$ cat config.mk
export PLATFORM = ihp-sg13g2
export DESIGN_NAME = stream_keystream_core
export DESIGN_NICKNAME = d
export VERILOG_FILES = /design/src/rtl/stream_keystream_core.sv
export SDC_FILE = /design/constraint.sdc
export NUM_CORES = 1
export LEC_CHECK = 0
export BUFFER_PORTS_ARGS = -buffer_cell sg13g2_buf_2
export CORE_ASPECT_RATIO = 1.5
export CORE_MARGIN = 30
export CORE_UTILIZATION = 50
export CTS_BUF_LIST = sg13g2_buf_8
export DETAILED_ROUTE_END_ITERATION = 8
export PLACE_DENSITY = 0.74
export SLEW_MARGIN = 15
export SYNTH_ARGS = -nofsm -noshare
export SYNTH_HDL_FRONTEND = slang
export SYNTH_SLANG_ARGS = --single-unit
$ cat constraint.sdc
create_clock -name clk -period 1.86 [get_ports clk]
set_input_delay 0.465 -clock clk [delete_from_list [all_inputs] [get_ports clk]]
set_output_delay 0.465 -clock clk [all_outputs]
set_load 0.02 [all_outputs]
$ cat src/rtl/stream_keystream_core.sv
// Three-NLFSR stream cipher: DATA_W keystream bits per clock XORed onto a valid/ready stream.
// The keystream advances only on accepted words, so a stalled consumer never skips keystream.
module stream_keystream_core #(
  parameter int DATA_W = 8,
  parameter int REG_W  = 64,
  parameter int KEY_W  = 32,
  parameter int WARMUP = 16
) (
  input  logic              clk,
  input  logic              rst_n,
  input  logic              init,
  input  logic [KEY_W-1:0]  key_in,
  input  logic [KEY_W-1:0]  iv_in,
  input  logic              s_valid,
  output logic              s_ready,
  input  logic [DATA_W-1:0] s_data,
  output logic              m_valid,
  input  logic              m_ready,
  output logic [DATA_W-1:0] m_data,
  output logic              busy,
  output logic [31:0]       word_cnt
);

  // state | meaning
  // IDLE  | after reset, no key loaded; registers hold, input refused
  // WARM  | stepping WARMUP keystream words after a load, output discarded
  // RUN   | one keystream word consumed per accepted input word
  typedef enum logic [1:0] {
    S_IDLE = 2'd0,
    S_WARM = 2'd1,
    S_RUN  = 2'd2
  } state_t;

  localparam int CNT_W = (WARMUP > 1) ? $clog2(WARMUP) : 1;

  state_t              state_q, state_d;
  logic [CNT_W-1:0]    warm_q, warm_d;
  logic [REG_W-1:0]    a_q, a_d, b_q, b_d, c_q, c_d;
  logic                m_valid_q, m_valid_d;
  logic [DATA_W-1:0]   m_data_q, m_data_d;
  logic [31:0]         cnt_q, cnt_d;

  logic [REG_W-1:0]    step_a, step_b, step_c;
  logic [DATA_W-1:0]   ks;
  logic                z, fa, fb, fc;
  logic                accept;

  // DATA_W unrolled steps; the first step's output lands in the word's MSB.
  always_comb begin
    step_a = a_q;
    step_b = b_q;
    step_c = c_q;
    ks     = '0;
    z      = 1'b0;
    fa     = 1'b0;
    fb     = 1'b0;
    fc     = 1'b0;
    for (int i = 0; i < DATA_W; i++) begin
      z  = step_a[REG_W-1] ^ step_b[REG_W-1] ^ step_c[REG_W-1];
      fa = step_c[REG_W-1] ^ step_c[5]  ^ (step_c[2] & step_c[3]) ^ step_a[9];
      fb = step_a[REG_W-1] ^ step_a[7]  ^ (step_a[4] & step_a[5]) ^ step_b[11];
      fc = step_b[REG_W-1] ^ step_b[13] ^ (step_b[1] & step_b[6]) ^ step_c[17];
      step_a = {step_a[REG_W-2:0], fa};
      step_b = {step_b[REG_W-2:0], fb};
      step_c = {step_c[REG_W-2:0], fc};
      ks[DATA_W-1-i] = z;
    end
  end

  assign s_ready = (state_q == S_RUN) && (!m_valid_q || m_ready);
  assign accept  = s_valid && s_ready;

  always_comb begin
    state_d   = state_q;
    warm_d    = warm_q;
    a_d       = a_q;
    b_d       = b_q;
    c_d       = c_q;
    m_valid_d = m_valid_q;
    m_data_d  = m_data_q;
    cnt_d     = cnt_q;
    if (init) begin
      // init wins over a same-cycle handshake; any pending word is dropped
      a_d       = REG_W'(key_in);
      b_d       = REG_W'(iv_in);
      c_d       = '1;
      state_d   = S_WARM;
      warm_d    = CNT_W'(WARMUP - 1);
      m_valid_d = 1'b0;
      cnt_d     = '0;
    end else begin
      case (state_q)
        S_WARM: begin
          a_d = step_a;
          b_d = step_b;
          c_d = step_c;
          if (warm_q == '0) state_d = S_RUN;
          else              warm_d  = warm_q - 1'b1;
        end
        S_RUN: begin
          if (accept) begin
            a_d       = step_a;
            b_d       = step_b;
            c_d       = step_c;
            m_data_d  = s_data ^ ks;
            m_valid_d = 1'b1;
            if (cnt_q != 32'hFFFF_FFFF) cnt_d = cnt_q + 32'd1;
          end else if (m_ready) begin
            m_valid_d = 1'b0;
          end
        end
        default: ;
      endcase
    end
  end

  always_ff @(posedge clk or negedge rst_n) begin
    if (!rst_n) begin
      state_q   <= S_IDLE;
      warm_q    <= '0;
      a_q       <= '0;
      b_q       <= '0;
      c_q       <= '0;
      m_valid_q <= 1'b0;
      m_data_q  <= '0;
      cnt_q     <= '0;
    end else begin
      state_q   <= state_d;
      warm_q    <= warm_d;
      a_q       <= a_d;
      b_q       <= b_d;
      c_q       <= c_d;
      m_valid_q <= m_valid_d;
      m_data_q  <= m_data_d;
      cnt_q     <= cnt_d;
    end
  end

  assign m_valid  = m_valid_q;
  assign m_data   = m_data_q;
  assign busy     = (state_q == S_WARM);
  assign word_cnt = cnt_q;

endmodule

==> parameters.txt, run 1 <==
Parameter                              Value

Clock tree
  CTS clock-pin slew for the worst setup and hold paths ... 0.03 ns
  Clock latency on the worst-skew pair ... 0.28 ns
  Post-CTS Hold Buffers ... 0
  CTS tree ... built
  Total clock buffers created by CTS ... 39
  Clock Tree Buf Depth ... 3
  Resized cells post-CTS ... 0
  Root buf cell ... sg13g2_buf_8
  # clock sinks ... 239
  Post-CTS Setup Inserts ... 0
  H-tree depth ... 3

Synth
  Post-synthesis sequential area ratio ... 0.550
  Warning count from the yosys run ... 1
  Synthesized flop and latch total ... 239
  Distinct cell type count of the synthesized netlist ... 28
  Mean instance size in the synthesized netlist ... 16.5 um2
  Main area contributors after synthesis ... sg13g2_dfrbpq_1 (55%), sg13g2_o21ai_1 (10%), sg13g2_xnor2_1 (5.2%), sg13g2_nand2_1 (5.1%), sg13g2_a21oi_1 (3.5%)
  Yosys top cell area share ... 0.550
  Post-Synthesis Net Count ... 1365
  Leading register cell type out of synthesis ... sg13g2_dfrbpq_1
  Yosys top cell by area ... sg13g2_dfrbpq_1
  Netlist area before placement ... 0.0213 mm2
  Gate Count Post-Synth ... 1288

Min path
  Worst Hold Class ... reg -> reg

Critical path
  CP Max Fanout ... 8
  Ordered cell list for the critical path ... buf_2 > nor2b_1 > nor2_1 > nor3_1 > buf_8 > buf_2 > buf_4 > buf_1 > buf_1 > nand2_1 > o21ai_1
  Worst reg-to-reg path cell count ... 11
  Reg-to-Reg Start ... state_q[1]
  Required time of the critical path ... 2.01 ns
  Critical Path Sink ... b_q[44]
  Worst setup path start ... m_ready
  CP arrival ... 1.76 ns
  Endpoint class of the critical path ... flop
  Setup slack, reg-to-reg ... 0.27 ns
  Kind of critical path ... in -> reg
  Library cell contributing the largest single delay on the critical path ... sg13g2_nor3_1
  RR Endpoint ... b_q[44]
  Startpoint type of the worst setup path ... input port
  Maximum single-stage delay on the critical path ... 0.24 ns

Layout
  Fraction of layout cells with a size suffix above 1 ... 0.121
  Relative area change from synthesis to final layout ... 13.2%
  Most common cell after layout, fill and taps aside ... sg13g2_o21ai_1
  Commonest cells after routing, fill and taps aside ... sg13g2_o21ai_1 (245), sg13g2_dfrbpq_1 (239), sg13g2_buf_1 (158)
  Post-route core utilization ... 0.575
  Number of nets in the final layout ... 1618
  Number of antenna repair diodes ... 0

Job
  Max-cap violations ... 0

Power
  Highest ir drop seen on vdd ... 7520 uV
  Proportion of power drawn by flip-flops and latches ... 0.610
  Net switching power of the design ... 2.79 mW
  Power density normalized to cell area ... 537 mW/mm2
  Leakage power of the design ... 1250 nW
  Total Power ... 13.0 mW
  Combinational cell fraction of total power ... 0.167
  Sw Share ... 0.215
  Part of the total power dissipated in the clock network ... 0.223
  Internal ... 10.2 mW

Route
  Routed vias ... 9497
  Metal3 Wirelength ... 15800 um
  Number of search-and-repair iterations in the first detailed-routing pass ... 4
  Routed length on Metal4 ... 2150 um
  Metal2 wire length ... 24000 um
  Initial detailed-routing violation count ... 540
  Total Wirelength ... 42000 um
  Vias per Instance ... 6.16
  Highest layer used for signal routing ... Metal5
  Routed Antenna Nets ... 0
  DRC violation count after routing ... 0
  Average detailed-routed wire length per instance ... 27.2 um

Global routing
  Via count of the first global-routing pass ... 9317
  Antenna violations before repair ... 0
  Global route overflow ... 0
  Overall routing resource usage ... 0.0771
  First-pass GRT wire length ... 63800 um
  Pin count of the biggest net entering global routing ... 9

Run status
  Outcome ... complete, no violations

Timing
  Slew @ Worst Pin ... 0.343 ns
  Worst hold slack ... 0.280 ns
  Pins over their slew limit ... 0
  Setup repair after global routing missed its margin ... false
  Worst slew margin relative to its limit ... 0.863
  Peak clock frequency supported by timing ... 624 MHz
  Largest clock skew in the final design ... 0.00622 ns
  Setup-violating endpoint count in the final report ... 0
  Total count of hold-check failures in the final report ... 0
  Max-fanout violation count ... 0
  Final clock period utilization by the worst path ... 0.862
  Fin crit period ... 1.60 ns

Placed design
  Routability-driven placement congestion ratio ... 0.525
  Detailed placement HPWL ... 33900 um
  Port Buffer Count ... 119

Floorplan
  Vertical die dimension ... 313 um
  Number of placement rows ... 66
  Starting density of the core ... 0.508
  Die Span X ... 229 um
  Die area ... 0.0715 mm2
  Tap cells ... 0
  Core ar. ... 0.0419 mm2
  Top-level I/O count ... 120
[worst max-delay path, delay by kind of cell]
family	cells	cell delay, ns
and+or+nand+nor	4	0.52
buffers and inverters	6	0.72
AOI/OAI and AO/OA	1	0.04
[layout make-up]
type                    instances  area, um2
flip-flops and latches        239      11700
clock buffers                  41        967
multi-input cells             887       8480
inverters                      72        392
repair buffers                302       2570
clock inverters                 1       5.44
fillers                      2241      17800
[cell families after synthesis]
family / count (synthesis) / synth area share
mux: 6 / 0.00511
buf+inv: 162 / 0.0523
xor+xnor: 114 / 0.0777
simple gates: 430 / 0.171
flops: 239 / 0.550
compound gates: 337 / 0.145
[metrics by stage]
step	TNS (ns)	setup WS [ns]	area, um2	cells
global placement	0	0.149	23100	1498
finish	0	0.257	24100	1542
floorplan	0	0.386	21300	1288
global route	0	0.0704	24100	1542
detailed placement	-0.118	-0.0419	23100	1500
CTS	0	0.242	24100	1542
[flip-flops by register name, summed over array words and instances (netlist names)]
| signal | cells |
|---|---|
| m_valid | 1 |
| b_q | 64 |
| a_q | 64 |
| word_cnt | 32 |
| state_q | 2 |
| warm_q | 4 |
| m_data | 8 |
| c_q | 64 |
[routing by layer]
layer | track usage | up-vias
Metal1 | - | 4955
Metal2 | 0.214 | 4310
Metal3 | 0.103 | 230
Metal4 | 0.00358 | 2
Metal5 | 0 | -
[worst min-delay path by stage]
stage                  from      end  slack [ns]  cells after the start
finish              a_q[46]  a_q[46]        0.28                      2
global route        a_q[20]  a_q[20]        0.29                      2
CTS                 a_q[20]  a_q[20]        0.28                      2
detailed placement  a_q[20]  a_q[20]        0.27                      2
global placement    a_q[20]  a_q[20]        0.27                      2
floorplan           a_q[10]  a_q[10]        0.26                      2
[Yosys cell counts (4+ instances only)]
master and number:
sg13g2_nor3_1 13, sg13g2_nand4_1 12, sg13g2_xor2_1 37, sg13g2_nand3_1 29
sg13g2_buf_1 58, sg13g2_and4_1 4, sg13g2_nor2_1 61, sg13g2_inv_1 72
sg13g2_xnor2_1 77, sg13g2_or2_1 4, sg13g2_dfrbpq_1 239, sg13g2_nand2b_1 79
sg13g2_nand2_1 150, sg13g2_mux2_1 6, sg13g2_a21oi_1 83, sg13g2_nand3b_1 6
sg13g2_buf_2 30, sg13g2_a22oi_1 5, sg13g2_and3_1 5, sg13g2_and2_1 16
sg13g2_o21ai_1 245, sg13g2_nor2b_1 46
[power groups by stage]
| stage | combinational [mW] | clock, mW | sequential (mW) |
|---|---|---|---|
| after floorplan | 1.60 | 0 | 7.78 |
| after global placement | 2.10 | 0 | 7.97 |
| after detailed placement | 2.12 | 0 | 7.98 |
| after CTS | 2.14 | 2.92 | 7.91 |
| after global routing | 2.34 | 3.09 | 7.96 |
| final | 2.16 | 2.89 | 7.91 |
(Power assumes the default switching activity.)
==> run 2: changes to the inputs <==
--- a/config.mk
+++ b/config.mk
@@ -9,7 +9,7 @@
 export CORE_ASPECT_RATIO = 1.5
 export CORE_MARGIN = 30
 export CORE_UTILIZATION = 50
-export CTS_BUF_LIST = sg13g2_buf_8
+export CTS_CLUSTER_DIAMETER = 80
 export DETAILED_ROUTE_END_ITERATION = 8
 export PLACE_DENSITY = 0.74
 export SLEW_MARGIN = 15
==> parameters.txt, run 2 (same netlist as run 1, synthesis figures left out) <==
Parameter                              Value

Clock tree
  Clock Tree Buf Depth ... 3
  Post-CTS Setup Inserts ... 0
  Post-CTS Hold Buffers ... 0
  Resized cells post-CTS ... 0
  H-tree depth ... 3
  # clock sinks ... 239
  Total clock buffers created by CTS ... 39
  CTS clock-pin slew for the worst setup and hold paths ... 0.03 ns
  CTS tree ... built
  Root buf cell ... sg13g2_buf_8
  Clock latency on the worst-skew pair ... 0.29 ns

Layout
  Relative area change from synthesis to final layout ... 16.5%
  Number of nets in the final layout ... 1618
  Most common cell after layout, fill and taps aside ... sg13g2_o21ai_1
  Biggest regs ... a_q x64, b_q x64, c_q x64
  Final non-filler cell area ... 0.0248 mm2
  Commonest cells after routing, fill and taps aside ... sg13g2_o21ai_1 (245), sg13g2_dfrbpq_1 (239), sg13g2_buf_1 (158)
  Fraction of layout cells with a size suffix above 1 ... 0.121
  Number of antenna repair diodes ... 0
  Filler-free cell count of the finished design ... 1542

Route
  Metal3 Wirelength ... 15900 um
  Routed Antenna Nets ... 0
  Total Wirelength ... 42500 um
  Number of search-and-repair iterations in the first detailed-routing pass ... 4
  DRC violation count after routing ... 0
  Routed vias ... 9576
  Routed length on Metal4 ... 2190 um
  Metal2 wire length ... 24300 um
  Initial detailed-routing violation count ... 560
  Average detailed-routed wire length per instance ... 27.5 um
  Vias per Instance ... 6.21

Placed design
  Routability-driven placement congestion ratio ... 0.525
  DP Area ... 0.0231 mm2
  Number of placed cells counting well taps ... 1500
  Port Buffer Count ... 119
  Detailed placement HPWL ... 33900 um

Timing
  Worst hold slack ... 0.279 ns
  Setup repair after global routing missed its margin ... false
  Peak clock frequency supported by timing ... 611 MHz
  Final clock period utilization by the worst path ... 0.881
  Pins over their slew limit ... 0
  Largest clock skew in the final design ... 0.00650 ns
  Fin crit period ... 1.64 ns
  Worst slew margin relative to its limit ... 0.860
  Max-fanout violation count ... 0
  Slew @ Worst Pin ... 0.350 ns
  Total count of hold-check failures in the final report ... 0
  Setup-violating endpoint count in the final report ... 0

Global routing
  Via count of the first global-routing pass ... 9372
  Overall routing resource usage ... 0.0778
  Pin count of the biggest net entering global routing ... 9
  Antenna violations before repair ... 0
  First-pass GRT wire length ... 64300 um
  Global route overflow ... 0

Power
  Power density normalized to cell area ... 581 mW/mm2
  Highest ir drop seen on vdd ... 52600 uV
  Leakage power of the design ... 1230 nW

Floorplan
  Core ar. ... 0.0419 mm2
  Starting density of the core ... 0.508
  Die area ... 0.0715 mm2
  Number of placement rows ... 66
  Vertical die dimension ... 313 um
  Tap cells ... 0
  Top-level I/O count ... 120
  Die Span X ... 229 um

Run status
  Outcome ... complete, no violations

Job
  Max-cap violations ... 0

Critical path
  CP Max Fanout ... 8
  Maximum single-stage delay on the critical path ... 0.26 ns
  Required time of the critical path ... 2.02 ns
  Startpoint type of the worst setup path ... input port
  Endpoint class of the critical path ... flop
  Library cell contributing the largest single delay on the critical path ... sg13g2_nor3_1
  CP arrival ... 1.79 ns
  Ordered cell list for the critical path ... buf_2 > nor2b_1 > nor2_1 > nor3_1 > buf_8 > buf_2 > buf_4 > buf_1 > buf_1 > nand2_1 > o21ai_1
  Kind of critical path ... in -> reg

Min path
  Worst Hold Class ... reg -> reg
[run 2: final cells by class]
class                      count  area (um2)
clock buffer                  41        1660
timing repair buffer         302        2570
inverter                      72         392
multi-input combinational    887        8480
fill                        2183       17100
sequential                   239       11700
clock inverter                 1        5.44
[run 2: stage by stage]
step	power (mW)	setup WS [ns]	utilization	TNS [ns]
after floorplan	9.39	0.386	-	0
after global placement	10.1	0.149	0.552	0
after detailed placement	10.1	-0.0419	0.552	-0.118
after CTS	14.4	0.207	0.592	0
after global routing	14.9	0.0569	0.592	0
final	14.4	0.222	0.592	0
[run 2: final timing paths]
kind / startpoint / end / slack [ns] / cells after the start
hold / removal: a_q[20] / a_q[20] / 0.28 / 2
max in group asynchronous: rst_n / b_q[16] / 0.81 / 4
min in group asynchronous: rst_n / c_q[10] / 0.51 / 2
hold reg to reg: a_q[20] / a_q[20] / 0.28 / 2
setup / recovery: m_ready / b_q[44] / 0.22 / 11
setup reg to reg: m_valid / b_q[44] / 0.22 / 10
[run 2: power by group]
| group | internal [mW] | switching [mW] |
|---|---|---|
| clock network | 2.85 | 1.47 |
| logic | 1.01 | 1.17 |
| registers | 7.55 | 0.376 |
[run 2: layer usage]
metal | vias to the layer above | share of wire | GRT usage
Metal5 | - | 0.00019 | 0
Metal4 | 3 | 0.052 | 0.00358
Metal3 | 278 | 0.38 | 0.102
Metal2 | 4346 | 0.57 | 0.217
Metal1 | 4949 | - | -
[run 2: critical path: cells and delay by family]
kind	cells	cell delay, ns
AOI/OAI and AO/OA	1	0.05
buffers and inverters	6	0.73
and+or+nand+nor	4	0.54
==> run 3: changes to the inputs <==
--- a/config.mk
+++ b/config.mk
@@ -6,12 +6,14 @@
 export NUM_CORES = 1
 export LEC_CHECK = 0
 export BUFFER_PORTS_ARGS = -buffer_cell sg13g2_buf_2
+export CELL_PAD_IN_SITES_DETAIL_PLACEMENT = 1
+export CELL_PAD_IN_SITES_GLOBAL_PLACEMENT = 2
 export CORE_ASPECT_RATIO = 1.5
 export CORE_MARGIN = 30
-export CORE_UTILIZATION = 50
+export CORE_UTILIZATION = 40
 export CTS_CLUSTER_DIAMETER = 80
 export DETAILED_ROUTE_END_ITERATION = 8
-export PLACE_DENSITY = 0.74
+export PLACE_DENSITY = 0.85
 export SLEW_MARGIN = 15
 export SYNTH_ARGS = -nofsm -noshare
 export SYNTH_HDL_FRONTEND = slang
==> parameters.txt, run 3 (same netlist as run 1, synthesis figures left out) <==
Parameter                              Value

Run status
  Outcome ... complete, no violations

Placed design
  Routability-driven placement congestion ratio ... 0.539
  Detailed placement HPWL ... 37700 um
  Port Buffer Count ... 119

Critical path
  CP arrival ... 1.76 ns
  Startpoint type of the worst setup path ... flop
  Endpoint class of the critical path ... flop
  Kind of critical path ... reg -> reg
  Setup slack, reg-to-reg ... 0.22 ns
  CP Max Fanout ... 4
  Required time of the critical path ... 1.97 ns

Global routing
  Via count of the first global-routing pass ... 9915
  First-pass GRT wire length ... 70900 um
  Global route overflow ... 0
  Pin count of the biggest net entering global routing ... 9
  Overall routing resource usage ... 0.0722
  Antenna violations before repair ... 0

Power
  Highest ir drop seen on vdd ... 17300 uV
  Net switching power of the design ... 3.21 mW
  Total Power ... 15.0 mW
  Combinational cell fraction of total power ... 0.152
  Internal ... 11.8 mW
  Sw Share ... 0.214
  Proportion of power drawn by flip-flops and latches ... 0.529
  Leakage power of the design ... 1730 nW
  Part of the total power dissipated in the clock network ... 0.319
  Power density normalized to cell area ... 597 mW/mm2

Timing
  Total count of hold-check failures in the final report ... 0
  Setup-violating endpoint count in the final report ... 0
  Max-fanout violation count ... 0
  Final total negative setup slack ... 0 ns
  Final clock period utilization by the worst path ... 0.884
  Worst slew margin relative to its limit ... 0.870
  Peak clock frequency supported by timing ... 608 MHz
  Setup repair after global routing missed its margin ... false
  Largest clock skew in the final design ... 0.00567 ns
  Pins over their slew limit ... 0
  Slew @ Worst Pin ... 0.326 ns
  Fin crit period ... 1.64 ns

Route
  Initial detailed-routing violation count ... 469
  DRC violation count after routing ... 0
  Vias per Instance ... 6.21
  Number of search-and-repair iterations in the first detailed-routing pass ... 5
  Average detailed-routed wire length per instance ... 30.4 um
  Routed Antenna Nets ... 0
  Total Wirelength ... 47200 um
  Routed vias ... 9636

Floorplan
  Core ar. ... 0.0526 mm2
  Number of placement rows ... 74
  Vertical die dimension ... 343 um
  Die Span X ... 248 um
  Die area ... 0.0851 mm2
  Top-level I/O count ... 120
  Starting density of the core ... 0.405
  Tap cells ... 0

Clock tree
  Post-CTS Setup Inserts ... 0
  Clock Tree Buf Depth ... 3
  H-tree depth ... 3
  # clock sinks ... 239
  CTS tree ... built
  Clock latency on the worst-skew pair ... 0.26 ns
  Total clock buffers created by CTS ... 39
  Resized cells post-CTS ... 0
  Root buf cell ... sg13g2_buf_16
  Post-CTS Hold Buffers ... 0
  CTS clock-pin slew for the worst setup and hold paths ... 0.02 ns

Min path
  Worst Hold Class ... reg -> reg

Layout
  Total of fill cells in the finished design ... 3559
  Most common cell after layout, fill and taps aside ... sg13g2_o21ai_1
  Number of nets in the final layout ... 1628
  Relative area change from synthesis to final layout ... 17.9%
  Biggest regs ... a_q x64, b_q x64, c_q x64
  Fraction of layout cells with a size suffix above 1 ... 0.126
  Number of antenna repair diodes ... 0
  Commonest cells after routing, fill and taps aside ... sg13g2_o21ai_1 (245), sg13g2_dfrbpq_1 (239), sg13g2_buf_1 (159)

Job
  Max-cap violations ... 0
==> run 3: cell type report <==
cell class | count | area [um2] | area share
inverters | 72 | 392 | 0.0156
flip-flops and latches | 239 | 11700 | 0.466
repair buffers | 312 | 2680 | 0.107
clock buffers | 41 | 1860 | 0.0740
multi-input cells | 887 | 8480 | 0.338
clock inverters | 1 | 5.44 | 0.000217
==> run 3: per-layer routing <==
metal   vias to the layer above  global-route usage  wire, um
Metal5                        -                   0         0
Metal4                        0            0.000305      1100
Metal3                      129              0.0951     17600
Metal2                     4517               0.205     28600
Metal1                     4990                   -         -
==> run 3: path summary, 6_finish.rpt <==
| check | startpoint | end | depth (start not counted) |
|---|---|---|---|
| min in group asynchronous | rst_n | b_q[17] | 1 |
| min | a_q[47] | a_q[47] | 2 |
| min reg2reg | a_q[47] | a_q[47] | 2 |
| max reg2reg | a_q[6] | a_q[0] | 6 |
| max | a_q[6] | a_q[0] | 6 |
| max in group asynchronous | rst_n | c_q[20] | 4 |
==> run 3: per-stage QoR <==
stage / utilization / worst slack [ns] / instance area (um2) / hold slack (ns) / cells
detailed placement: 0.442 / 0.148 / 23300 / 0.276 / 1510
CTS: 0.477 / 0.216 / 25100 / 0.283 / 1552
finish: 0.477 / 0.216 / 25100 / 0.280 / 1552
global placement: 0.442 / 0.208 / 23300 / 0.268 / 1510
floorplan: - / 0.386 / 21300 / 0.260 / 1288
global route: 0.477 / 0.104 / 25100 / 0.290 / 1552
==> run 3: worst max-delay path: stages (launching register included) <==
cell	delay (ns)
sg13g2_dfrbpq_1	0.26
sg13g2_xnor2_1	0.32
sg13g2_xnor2_1	0.19
sg13g2_o21ai_1	0.29
sg13g2_a22oi_1	0.16
sg13g2_xnor2_1	0.14
sg13g2_a221oi_1	0.14
==> run 3: power groups by stage <==
stage / logic [mW] / clock network (mW) / registers [mW]
2_1_floorplan: 1.60 / 0 / 7.78
3_3_place_gp: 2.22 / 0 / 7.96
3_5_place_dp: 2.24 / 0 / 7.97
4_1_cts: 2.28 / 4.83 / 7.92
5_1_grt: 2.48 / 5.01 / 7.97
6_report: 2.28 / 4.78 / 7.92
